**config.mk**
```make
export PLATFORM = ihp-sg13g2
export DESIGN_NAME = dcache_write_buffer
export DESIGN_NICKNAME = d
export VERILOG_FILES = /design/src/rtl/dcache_write_buffer_pkg.sv /design/src/rtl/wb_addr_match.sv /design/src/rtl/dcache_write_buffer.sv
export SDC_FILE = /design/constraint.sdc
export NUM_CORES = 1
export LEC_CHECK = 0
export BUFFER_PORTS_ARGS = -buffer_cell sg13g2_buf_2
export CORE_UTILIZATION = 45
export DETAILED_ROUTE_END_ITERATION = 12
export PLACE_DENSITY = 0.74
export SLEW_MARGIN = 20
export SYNTH_ARGS = -nofsm -noshare
export SYNTH_HDL_FRONTEND = slang
export SYNTH_HIERARCHICAL = 1
export SYNTH_SLANG_ARGS = --single-unit
```
**constraint.sdc**
```tcl
create_clock -name clk -period 2.6 [get_ports clk]
set_input_delay 0.13 -clock clk [delete_from_list [all_inputs] [get_ports clk]]
set_output_delay 0.13 -clock clk [all_outputs]
set_load 0.02 [all_outputs]
```
**src/rtl/dcache_write_buffer_pkg.sv**
```systemverilog
// Shared types for the data-cache posted-write buffer.
//   DEPTH_DEFAULT : default number of queued stores
//   wb_entry_t    : one queued store (word address, data, lane enables)
//   mem_bus_req_t : memory-bus write request, also intended for the refill controller
package dcache_write_buffer_pkg;

  localparam int DEPTH_DEFAULT = 4;

  typedef struct packed {
    logic [29:0] addr;    // word address, byte address bits [31:2]
    logic [31:0] data;
    logic [3:0]  byteen;  // byteen[3] covers data[31:24]
  } wb_entry_t;

  typedef struct packed {
    logic        req;
    logic [31:0] addr;
    logic [31:0] wdata;
    logic [3:0]  byteen;
  } mem_bus_req_t;

endpackage

```
**src/rtl/wb_addr_match.sv**
```systemverilog
// Single-entry address comparator for the write buffer.
//   entry_valid : entry currently holds a queued store
//   entry_addr  : entry word address
//   rd_word     : word address being looked up
//   match       : entry is valid and its word address equals rd_word
module wb_addr_match (
  input  logic        entry_valid,
  input  logic [29:0] entry_addr,
  input  logic [29:0] rd_word,
  output logic        match
);

  assign match = entry_valid && (entry_addr == rd_word);

endmodule

```
**src/rtl/dcache_write_buffer.sv**
```systemverilog
// Posted-write buffer between the data cache and the memory bus.
// Stores are queued in a circular FIFO and drained in order over a req/ack
// handshake; a store to the same word as the youngest (not in-flight) entry
// is coalesced into it. rd_conflict flags any queued store to a read word.
//   clk, reset          : clock, asynchronous active-low reset
//   wr_valid/addr/data/byteen, wr_ready : store port from the cache
//   mem_req/addr/wdata/byteen, mem_ack  : write port to memory (head entry)
//   rd_addr, rd_conflict                : read-after-write hazard check
//   empty, count                        : occupancy
module dcache_write_buffer
  import dcache_write_buffer_pkg::*;
#(
  parameter int DEPTH = DEPTH_DEFAULT
) (
  input  logic                     clk,
  input  logic                     reset,
  input  logic                     wr_valid,
  input  logic [31:0]              wr_addr,
  input  logic [31:0]              wr_data,
  input  logic [3:0]               wr_byteen,
  output logic                     wr_ready,
  output logic                     mem_req,
  output logic [31:0]              mem_addr,
  output logic [31:0]              mem_wdata,
  output logic [3:0]               mem_byteen,
  input  logic                     mem_ack,
  input  logic [31:0]              rd_addr,
  output logic                     rd_conflict,
  output logic                     empty,
  output logic [$clog2(DEPTH):0]   count
);

  localparam int PTR_W = $clog2(DEPTH);
  localparam int CNT_W = PTR_W + 1;

  wb_entry_t        entry_q [DEPTH];
  wb_entry_t        entry_d [DEPTH];
  logic [PTR_W-1:0] head_q, head_d;
  logic [PTR_W-1:0] tail_q, tail_d;
  logic [CNT_W-1:0] count_q, count_d;

  logic [PTR_W-1:0] young_ptr;
  wb_entry_t        young_entry;
  wb_entry_t        head_entry;
  logic             merge_hit;
  logic             pop;
  logic             wr_fire;
  logic             do_merge;
  logic             do_push;
  logic [DEPTH-1:0] valid_vec;
  logic [DEPTH-1:0] match_vec;

  // Address bits [1:0] never take part in word matching.
  logic unused_addr_lsbs;
  assign unused_addr_lsbs = ^{wr_addr[1:0], rd_addr[1:0]};

  function automatic logic [31:0] merge_lanes(input logic [31:0] old_data,
                                              input logic [31:0] new_data,
                                              input logic [3:0]  be);
    logic [31:0] res;
    for (int b = 0; b < 4; b++) begin
      res[8*b +: 8] = be[b] ? new_data[8*b +: 8] : old_data[8*b +: 8];
    end
    return res;
  endfunction

  assign young_ptr   = tail_q - PTR_W'(1);
  assign young_entry = entry_q[young_ptr];
  assign head_entry  = entry_q[head_q];

  // With a single entry the youngest is the in-flight head, which must not
  // change, so coalescing needs at least two entries.
  assign merge_hit = (count_q >= CNT_W'(2)) && (young_entry.addr == wr_addr[31:2]);
  assign wr_ready  = (count_q < CNT_W'(DEPTH)) || merge_hit;

  assign mem_req    = (count_q != '0);
  assign pop        = mem_req && mem_ack;
  // Stores with no enabled lanes are accepted but leave no trace.
  assign wr_fire    = wr_valid && wr_ready && (wr_byteen != 4'b0000);
  // With two entries and a pop, the youngest becomes the new head on this
  // edge; push a fresh entry instead of merging into it.
  assign do_merge   = wr_fire && merge_hit && !(pop && (count_q == CNT_W'(2)));
  assign do_push    = wr_fire && !do_merge;

  // Payload is forced to zero while idle so the bus sees a clean value.
  assign mem_addr   = mem_req ? {head_entry.addr, 2'b00} : 32'h0;
  assign mem_wdata  = mem_req ? head_entry.data : 32'h0;
  assign mem_byteen = mem_req ? head_entry.byteen : 4'h0;

  assign empty = (count_q == '0);
  assign count = count_q;

  // Pointer and occupancy next state
  always_comb begin
    head_d  = head_q;
    tail_d  = tail_q;
    count_d = count_q;
    if (pop) begin
      head_d = head_q + PTR_W'(1);
    end
    if (do_push) begin
      tail_d = tail_q + PTR_W'(1);
    end
    case ({do_push, pop})
      2'b10:   count_d = count_q + CNT_W'(1);
      2'b01:   count_d = count_q - CNT_W'(1);
      default: count_d = count_q;
    endcase
  end

  // Entry storage next state
  always_comb begin
    for (int i = 0; i < DEPTH; i++) begin
      entry_d[i] = entry_q[i];
    end
    if (do_push) begin
      entry_d[tail_q] = '{addr: wr_addr[31:2], data: wr_data, byteen: wr_byteen};
    end else if (do_merge) begin
      entry_d[young_ptr] = '{addr:   young_entry.addr,
                             data:   merge_lanes(young_entry.data, wr_data, wr_byteen),
                             byteen: young_entry.byteen | wr_byteen};
    end
  end

  // Control registers
  always_ff @(posedge clk or negedge reset) begin
    if (!reset) begin
      head_q  <= '0;
      tail_q  <= '0;
      count_q <= '0;
    end else begin
      head_q  <= head_d;
      tail_q  <= tail_d;
      count_q <= count_d;
    end
  end

  // Data registers; validity comes from the control state
  always_ff @(posedge clk) begin
    for (int i = 0; i < DEPTH; i++) begin
      entry_q[i] <= entry_d[i];
    end
  end

  // An entry is valid when its distance from the head is below count.
  always_comb begin
    for (int i = 0; i < DEPTH; i++) begin
      logic [PTR_W-1:0] offset;
      offset       = PTR_W'(i) - head_q;
      valid_vec[i] = ({1'b0, offset} < count_q);
    end
  end

  for (genvar g = 0; g < DEPTH; g++) begin : g_match
    wb_addr_match u_match (
      .entry_valid (valid_vec[g]),
      .entry_addr  (entry_q[g].addr),
      .rd_word     (rd_addr[31:2]),
      .match       (match_vec[g])
    );
  end

  assign rd_conflict = |match_vec;

endmodule

```
==> impl_metrics.ini, run 1 <==
[setup_path]
reg2regPathDepth = 15
crit_type = flop to flop
crit_chain = buf_8, buf_4, mux4_1, xnor2_1, nand4_1, nor3_2, nand4_1, buf_2, o21ai_1, buf_2, buf_8, buf_1, buf_4, nand3_1, a22oi_1
crit_buf_inv = 7
slowest_delay_ns = 0.25
cp_num_cells = 15
critPathSlowestCell = mux4_1
start_kind = flop
crit_fanout = 8
timing.rr.end = entry_q[2][33]$_DFFE_PP_
endpoint_kind = flop
reg2reg_slack_ns = 0.10
critPathTopFamily = buffers and inverters
startpoint = tail_q[0]$_DFFE_PN0P_
arrival_ns = 2.69
rr_startpoint = tail_q[0]$_DFFE_PN0P_
cp.required_ns = 2.79
endpoint = entry_q[2][33]$_DFFE_PP_

[clock_network]
clkTransAtPathRegs_ns = 0.03
numCtsBuffers = 43
clkLatencyLatePin_ns = 0.33
cts.sinks = 271
cts-root-buf = buf_8
cts.path.max_buffers = 3
cts_max_level = 3
cts_tree = done

[grt]
grt_util_metal2_pct = 26.6
grt_overflow = 0
busiest_layer = Metal2
antenna_found_initial = 0
use_metal4_pct = 0.227
grt_pass1_vias = 14800
grtUsagemetal3_pct = 16.6
grt_max_degree = 9
groute.usage.overall_pct = 10.6
grt_first_pass_wirelength_um = 117000

[logic_synthesis]
syn_avg_cell_area_um2 = 19.6
synth.distinct_cells = 35
ys_seq_area_share_pct = 39.4
synthTopCellsByArea = dfrbpq_1 39%, mux4_1 14%, mux2_1 12%
netlist_instances = 1724
ys_warn_count = 7
synth.cell_area_um2 = 33700
synth.top_cell.area_share_pct = 39.4
ys_seq_elements = 271
synth_top_area_cell = dfrbpq_1

[timing]
hold_violations = 0
slew_headroom_pct = 81.8
max_freq_mhz = 401
fin_crit_ns = 2.50
finalMaxSlewViolations = 0
worst_slack_ns = 0.105
fin_tns_setup_ns = 0
drv_fanout = 0
hold_slack_ns = 0.0365
setup_violations = 0
tightest_slew_ns = 0.457
fin_crit_sh_pct = 96.0
skew_ns = 0.00849

[placement]
post-dp-hpwl_um = 61500
dp_cells = 2152
place_ws_ns = 0.0156
port_buffers = 172
gp_congestion = 0.506

[detailed_routing]
drt_iter0_markers = 1112
dr.pass1.iters = 5
post_drt_wl_per_cell_um = 35.9
drc_errors = 0
wl_metal3_um = 34800
ant_nets = 0
vias = 14800
wl_metal4_um = 4220
wl_metal2_um = 40600
routed_via_density = 6.68
totalWireLength_um = 79600

[cells_and_area]
diodes = 0
post-route-util_pct = 52.8
final_cell_mix = 271 x dfrbpq_1, 264 x tiehi, 224 x mux2_1
drive_above_1_share_pct = 14.4
area_growth_pct = 16.3
final_cells = 2220
fin_nets = 2319
final_common_cell = dfrbpq_1

[floorplan]
io_pins = 179
taps = 0
dieArea_um2 = 95400
dieWidth_um = 309
initial_core_util_pct = 45.4
core-area_um2 = 74300
die_y_um = 309
rows = 72

[hold_path]
worstHoldPathType = input pin to flop

[run_status]
outcome = completed

[job]
cap_violations = 0

[power]
power_density_nw_per_um2 = 616
vdd_drop_max_v = 0.00834
p_leak_uw = 2.46
[sequential cells by signal, summed over array words and instances (netlist names)]
signal / flops
tail_q: 2
head_q: 2
count: 3
entry_q: 264
[how the worst min path moves through the flow]
stage	slack, ns	startpoint	cells past startpoint	end
after floorplan	0.23	reset	0	count[0]$_DFFE_PN0P_
after global placement	0.29	entry_q[2][16]$_DFFE_PP_	2	entry_q[2][16]$_DFFE_PP_
after detailed placement	0.30	entry_q[2][24]$_DFFE_PP_	2	entry_q[2][24]$_DFFE_PP_
after CTS	0.00006	wr_data[0]	2	entry_q[0][4]$_DFFE_PP_
after global routing	0.0005	wr_addr[14]	2	entry_q[2][48]$_DFFE_PP_
final	0.04	wr_data[3]	2	entry_q[0][7]$_DFFE_PP_
[cells in the mapped netlist (all sizes together)]
cell,number
nor2,25
tielo,1
a21o,6
dfrbpq,271
nor3,14
mux2,224
or4,2
o21ai,112
tiehi,1
mux4,127
a21oi,47
nand2b,68
a22oi,64
and4,31
nand3,37
a221oi,23
nor2b,9
xor2,68
nand4,25
and2,149
buf,217
or2,5
nand2,18
nor4,38
and3,1
xnor2,86
inv,55
[metal layers]
metal | part of all wire, % | up-vias
Metal1 | - | 7287
Metal2 | 51 | 6944
Metal3 | 44 | 604
Metal4 | 5.3 | 0
Metal5 | 0 | -
[worst register-to-register path: stages (launching register included)]
cell and delay, ns:
dfrbpq_1 0.21, buf_8 0.11, buf_4 0.13, mux4_1 0.25, xnor2_1 0.19, nand4_1 0.18, nor3_2 0.14, nand4_1 0.20
buf_2 0.17, o21ai_1 0.16, buf_2 0.13, buf_8 0.08, buf_1 0.10, buf_4 0.13, nand3_1 0.10, a22oi_1 0.08
[logic make-up (layout without fill, tap and decap cells)]
logic type | Yosys count | in the layout | share of synthesized area, %
compound gates | 252 | 252 | 7.57
xor+xnor | 154 | 154 | 6.63
buf+inv | 272 | 504 | 7.37
flops | 271 | 271 | 39.4
mux | 351 | 351 | 26.4
other cells | 2 | 266 | 0.0430
simple gates | 422 | 422 | 12.7
[power breakdown]
| part | internal, µW | total (µW) | switching [µW] |
|---|---|---|---|
| Sequential | 8370 | 9670 | 1300 |
| Combinational | 5650 | 10700 | 5020 |
| Clock | 2480 | 3830 | 1340 |
[cell type report]
cell class / instances / area, µm²
Tie cell: 266 / 1930
Timing Repair Buffer: 399 / 3710
Clock buffer: 49 / 2030
Multi-Input combinational cell: 1179 / 18000
Fill cell: 3978 / 35100
Inverter: 55 / 301
Clock inverter: 1 / 5.44
Sequential cell: 271 / 13300
[per-stage QoR]
stage,cell area [µm²],power (µW)
final,39200,24200
after floorplan,35700,17200
after global routing,39200,25300
after CTS,39000,24100
after detailed placement,36900,20200
after global placement,36900,19900
[timing repair]
item | CTS | global route
endpoints found under the hold margin | 1 | 16
endpoints found under the setup margin | 1 | 203
hold buffers | 1 | 10
gates resized for setup | 1 | 15
pin swaps | 0 | 7
setup buffers | 0 | 7
No activity file was read; power rests on OpenSTA's default activity.
==> run 2, diff against run 1 <==
SYNTH_HIERARCHICAL = unset   (was 1)
==> impl_metrics.ini, run 2 <==
[power]
p_int_uw = 16300
seq_power_share_pct = 40.2
vdd_drop_max_v = 0.0243
power.switching_uw = 7830
power_density_nw_per_um2 = 617
switching_share_pct = 32.4
p_leak_uw = 2.48
clockPowerShare_pct = 15.8
power_frac_comb_pct = 44.0

[cells_and_area]
drive_above_1_share_pct = 13.0
area_growth_pct = 14.9
final_area_um2 = 39200
final_cell_mix = 271 x dfrbpq_1, 264 x tiehi, 223 x buf_2
final_common_cell = dfrbpq_1
largest_register = entry_q
fin_nets = 2420
fill_cells = 4076
diodes = 0
largest_register_ffs = 264

[floorplan]
taps = 0
io_pins = 179
core-area_um2 = 74700
rows = 72
dieWidth_um = 310
dieArea_um2 = 96300
die_y_um = 310
initial_core_util_pct = 45.6

[logic_synthesis]
ys_top_cells_by_count = 271 x dfrbpq_1, 183 x buf_1, 179 x mux2_1
synthTopCellsByArea = dfrbpq_1 39%, mux4_1 13%, mux2_1 9.5%
netlist_instances = 1862
yosysMostFrequentCell = dfrbpq_1
ys_warn_count = 1
synth.distinct_cells = 37
synth.top_cell.area_share_pct = 38.9
synthFlopType = dfrbpq_1
ys_seq_elements = 271
ys_seq_area_share_pct = 38.9
synth_top_area_cell = dfrbpq_1
synth.cell_area_um2 = 34100
syn_avg_cell_area_um2 = 18.3

[clock_network]
cts_max_level = 3
cts_tree = done
post_cts.repair.setup_buffers = 0
clkTransAtPathRegs_ns = 0.03
cts-root-buf = buf_8
cts.path.max_buffers = 3
clkLatencyLatePin_ns = 0.32
numCtsBuffers = 43
cts.sinks = 271

[setup_path]
startpoint = tail_q[1]$_DFFE_PN0P_
arrival_ns = 2.70
rr_startpoint = tail_q[1]$_DFFE_PN0P_
endpoint = entry_q[1][5]$_DFFE_PP_
crit_fanout = 8
start_kind = flop
reg2regPathDepth = 13
cp.required_ns = 2.79
reg2reg_slack_ns = 0.09
timing.rr.end = entry_q[1][5]$_DFFE_PP_
crit_type = flop to flop
endpoint_kind = flop

[timing]
drv_fanout = 0
tightest_slew_ns = 0.499
fin_crit_sh_pct = 96.6
hold_violations = 0
finalMaxSlewViolations = 0
skew_ns = 0.0168
fin_crit_ns = 2.51
max_freq_mhz = 398
slew_headroom_pct = 80.1
rsz0062_at_grt = yes
setup_violations = 0
worst_slack_ns = 0.0891

[grt]
grt_max_degree = 9
groute.usage.overall_pct = 10.9
grt_overflow = 0
grt_pass1_vias = 15900
grt_first_pass_wirelength_um = 123000
antenna_found_initial = 0

[detailed_routing]
vias = 15800
wl_metal2_um = 41100
ant_nets = 0
highest-signal-layer = Metal5
dr.pass1.iters = 5
drc_errors = 0
drt_iter0_markers = 1239
wl_metal4_um = 5680
post_drt_wl_per_cell_um = 35.9
wl_metal3_um = 36400
totalWireLength_um = 83300
routed_via_density = 6.83

[placement]
post-dp-hpwl_um = 65100
dpl_cell_area_um2 = 36800
gp_congestion = 0.522
place_ws_ns = 0.168
port_buffers = 172

[hold_path]
worstHoldPathType = input pin to flop

[run_status]
outcome = completed

[job]
cap_violations = 0
## run 2: cell types whose count changed in the layout (fill, tap and decap cells not counted), moves of 18 or more
cell	change
a221oi_1	+18
inv_1	+18
or3_1	+33
mux2_1	-45
nor4_2	-19
and2_1	-106
nor2b_1	+59
o21ai_1	-61
and3_1	+35
nand3_1	+126
and4_1	-22
nand2b_1	-55
nand2_1	+109
a21oi_1	-23
## run 2: cells by family (layout without fill, tap and decap cells)
logic type | Yosys count | in the layout | synth area share, %
other | 2 | 266 | 0.0426
xor gates and xnor gates | 151 | 151 | 6.43
and+or+nand+nor | 604 | 604 | 16.6
AOI/OAI and AO/OA | 188 | 188 | 6.09
DFF | 271 | 271 | 38.9
muxes | 296 | 296 | 22.6
buffers and inverters | 350 | 545 | 9.33
## run 2: worst min path at each step
stage                                        start  cells past startpoint                       end  slack (ns)
final                                  wr_data[13]                      3  entry_q[1][17]$_DFFE_PP_        0.03
after global routing                    wr_addr[9]                      2  entry_q[3][43]$_DFFE_PP_       0.004
after CTS                              wr_data[25]                      3  entry_q[1][29]$_DFFE_PP_      0.0005
after detailed placement  entry_q[2][24]$_DFFE_PP_                      2  entry_q[2][24]$_DFFE_PP_        0.30
after global placement    entry_q[2][17]$_DFFE_PP_                      2  entry_q[2][17]$_DFFE_PP_        0.29
after floorplan                              reset                      0      count[0]$_DFFE_PN0P_        0.23
## run 2: per-stage QoR
step	power (µW)	TNS (ns)	cells	hold slack (ns)	utilization, %
2_1_floorplan	17200	0	2126	0.227	-
3_3_place_gp	19900	0	2253	0.289	49.3
3_5_place_dp	20200	0	2253	0.300	49.3
4_1_cts	24100	0	2321	0.000471	52.4
5_1_grt	25200	-0.00192	2321	0.00381	52.4
6_report	24200	0	2321	0.0288	52.4
## run 2: routing by layer
metal / vias to the layer above / global-route usage, %
Metal1: 7578 / -
Metal2: 7535 / 26.9
Metal3: 725 / 17.0
Metal4: 7 / 0.802
Metal5: - / 0
## run 2: layout make-up
cell class | instances | area [µm²] | share of cell area, %
multi-input cells | 1239 | 17600 | 45.0
flip-flops and latches | 271 | 13300 | 33.9
repair buffers | 422 | 3900 | 9.96
clock buffers | 49 | 2030 | 5.17
tie cells | 266 | 1930 | 4.93
clock inverters | 1 | 5.44 | 0.0139
inverters | 73 | 399 | 1.02
## run 2: power groups by stage
| stage | clock network, µW | logic [µW] | registers, µW |
|---|---|---|---|
| finish | 3820 | 10600 | 9710 |
| CTS | 3830 | 10600 | 9680 |
| global route | 3970 | 11300 | 9870 |
| detailed placement | 0 | 10500 | 9720 |
| floorplan | 0 | 8080 | 9120 |
| global placement | 0 | 10300 | 9600 |
## run 2: repair_timing
item	4_1_cts	5_1_grt
endpoints found under the hold margin	18	0
hold buffers	18	0
setup endpoints to repair	0	2
resized for setup	0	1
## run 2: critical path, stage by stage (launching register included)
cell and delay [ns]:
dfrbpq_1 0.21, buf_2 0.17, buf_1 0.13, mux2_1 0.19
and3_1 0.10, nor4_1 0.22, and4_1 0.26, and4_1 0.22
buf_1 0.18, a21o_1 0.18, buf_8 0.10, buf_1 0.22
nand3_1 0.15, nand3_1 0.07
==> run 3, diff against run 2 <==
ABC_AREA = 1   (was unset)
CORE_MARGIN = 35   (was unset)
PLACE_DENSITY = 0.73   (was 0.74)
==> impl_metrics.ini, run 3 <==
[cells_and_area]
final_area_um2 = 43800
drive_above_1_share_pct = 14.7
largest_register_ffs = 264
final_common_cell = nand2_1
final_cell_mix = 400 x nand2_1, 323 x a22oi_1, 281 x o21ai_1
fin_nets = 3540
largest_register = entry_q
final_cells = 3441
area_growth_pct = 16.5
diodes = 0

[timing]
worst_slack_ns = 0.0872
drv_fanout = 0
rsz0062_at_grt = yes
max_freq_mhz = 398
skew_ns = 0.00900
slew_headroom_pct = 82.4
tightest_slew_ns = 0.442
hold_slack_ns = 0.0664
fin_crit_sh_pct = 96.6
hold_violations = 0
fin_tns_setup_ns = 0
setup_violations = 0
finalMaxSlewViolations = 0
fin_crit_ns = 2.51

[detailed_routing]
drt_iter0_markers = 2119
drc_errors = 0
wl_metal4_um = 10100
vias = 22600
wl_metal3_um = 55900
wl_metal2_um = 45200
totalWireLength_um = 113000
dr.pass1.iters = 5
ant_nets = 0
post_drt_wl_per_cell_um = 32.8
routed_via_density = 6.57

[setup_path]
arrival_ns = 2.65
crit_buf_inv = 10
reg2reg_slack_ns = 0.09
critPathSlowestCell = dfrbpq_2
cp.required_ns = 2.74
crit_type = flop to flop
slowest_delay_ns = 0.19
crit_chain = buf_8, inv_8, nand2_2, buf_2, nor2_1, nor3_1, nor2_1, nand2_1, nor2_2, nand2_2, nor2_2, nand2_2, nand2_2, nand3b_1, buf_4, buf_8, inv_8, nand2_2, buf_4, buf_8, buf_8, buf_2, o21ai_1
crit_fanout = 8
startpoint = tail_q[0]$_DFFE_PN0P_
crit_top_cell = nand2_2
timing.rr.end = entry_q[3][41]$_DFFE_PP_
rr_startpoint = tail_q[0]$_DFFE_PN0P_
reg2regPathDepth = 23
endpoint_kind = flop
start_kind = flop
critPathTopFamily = simple AND/OR/NAND/NOR gates

[grt]
grt_overflow = 0
grt_first_pass_wirelength_um = 162000
grt_max_degree = 9
grt_pass1_vias = 21300
antenna_found_initial = 0
groute.usage.overall_pct = 11.0

[placement]
dpl_cell_area_um2 = 40600
post-dp-hpwl_um = 90500
place_ws_ns = -0.0690
dp_cells = 3353
gp_congestion = 0.654
port_buffers = 172

[clock_network]
cts_hold_repair.buffers = 0
cts.path.max_buffers = 3
clkLatencyLatePin_ns = 0.28
cts_tree = done
cts.sinks = 271
numCtsBuffers = 43
cts-root-buf = buf_16
cts_max_level = 3
clkTransAtPathRegs_ns = 0.03

[power]
vdd_drop_max_v = 0.0149
p_leak_uw = 2.62
power_density_nw_per_um2 = 579

[job]
cap_violations = 0

[floorplan]
initial_core_util_pct = 45.9
rows = 75
taps = 0
dieWidth_um = 359
die_y_um = 359
core-area_um2 = 81800
io_pins = 179
dieArea_um2 = 129000

[logic_synthesis]
synth.distinct_cells = 39
synth.top_cell.area_share_pct = 35.4
ys_warn_count = 1
synth_top_area_cell = dfrbpq_1
synth_comb_area_leader = compound AO/OA/AOI/OAI gates
synth_mux_area_share_pct = 0.0483
netlist_instances = 2924
synth_compound_area_share_pct = 24.1
syn_avg_cell_area_um2 = 12.8
synthSimpleGateAreaFrac_pct = 22.5
yosysMostFrequentCell = nand2_1
ys_seq_area_share_pct = 35.4
synth-xor-area-share_pct = 1.86
synthFlopType = dfrbpq_1
ys_seq_elements = 271
synthTopCellsByArea = dfrbpq_1 35%, a22oi_1 9.3%, nand2_1 7.9%
ys_top_cells_by_count = 408 x nand2_1, 323 x a22oi_1, 281 x o21ai_1
synth.cell_area_um2 = 37600

[hold_path]
hold_path_end = entry_q[0][55]$_DFFE_PP_
hold_path_depth = 3
hp-start = wr_addr[21]
worstHoldPathType = input pin to flop

[run_status]
outcome = completed
## run 3: cell type report
type,instances,area (µm²)
Sequential cell,271,13300
Multi-Input combinational cell,1988,18400
Clock buffer,49,2220
Timing Repair Buffer,591,6320
Tie cell,266,1930
Clock inverter,1,5.44
Fill cell,4785,38000
Inverter,275,1590
## run 3: what timing repair did
action | 4_1_cts | 5_1_grt
pin swaps | 0 | 28
endpoints found under the setup margin | 119 | 262
resized for setup | 4 | 113
setup buffers | 6 | 32
hold endpoints to repair | 0 | 0
## run 3: per-stage QoR
step,utilization (%),power [µW]
detailed placement,49.7,20400
CTS,52.5,24600
finish,53.5,25300
global route,53.5,26500
floorplan,-,16500
global placement,49.6,20200
## run 3: cells by family (layout without fill, tap and decap cells)
group,count (synthesis),count (layout)
other cells,2,266
simple gates,1023,1023
buf+inv,663,916
flops,271,271
compound gates,916,916
mux,1,1
xor+xnor,48,48
## run 3: worst reg2reg max path, delay by kind of cell (launching register included)
kind	cells	stage delay (ns)
AND/OR/NAND/NOR	12	1.13
buffers and inverters	10	0.98
flip-flops	1	0.19
AO/OA/AOI/OAI	1	0.10
## run 3: metal layers
metal,GRT usage [%],share of wire (%)
Metal5,0.316,1.5
Metal4,0.746,8.9
Metal3,20.1,49
Metal2,23.1,40
## run 3: how the worst max path moves through the flow
stage / endpoint / cells after the start / slack, ns
2_1_floorplan: entry_q[2][13]$_DFFE_PP_ / 25 / 0.52
3_3_place_gp: entry_q[0][42]$_DFFE_PP_ / 22 / -0.04
3_5_place_dp: entry_q[0][29]$_DFFE_PP_ / 22 / -0.07
4_1_cts: entry_q[3][41]$_DFFE_PP_ / 26 / 0.01
5_1_grt: entry_q[2][45]$_DFFE_PP_ / 26 / -0.02
6_report: entry_q[3][41]$_DFFE_PP_ / 23 / 0.09
## run 3: report_power, final
| group | internal [µW] | total, µW | switching [µW] |
|---|---|---|---|
| sequential | 8170 | 9530 | 1360 |
| clock | 2740 | 4140 | 1390 |
| combinational | 4340 | 11700 | 7320 |
| total | 15300 | 25300 | 10100 |
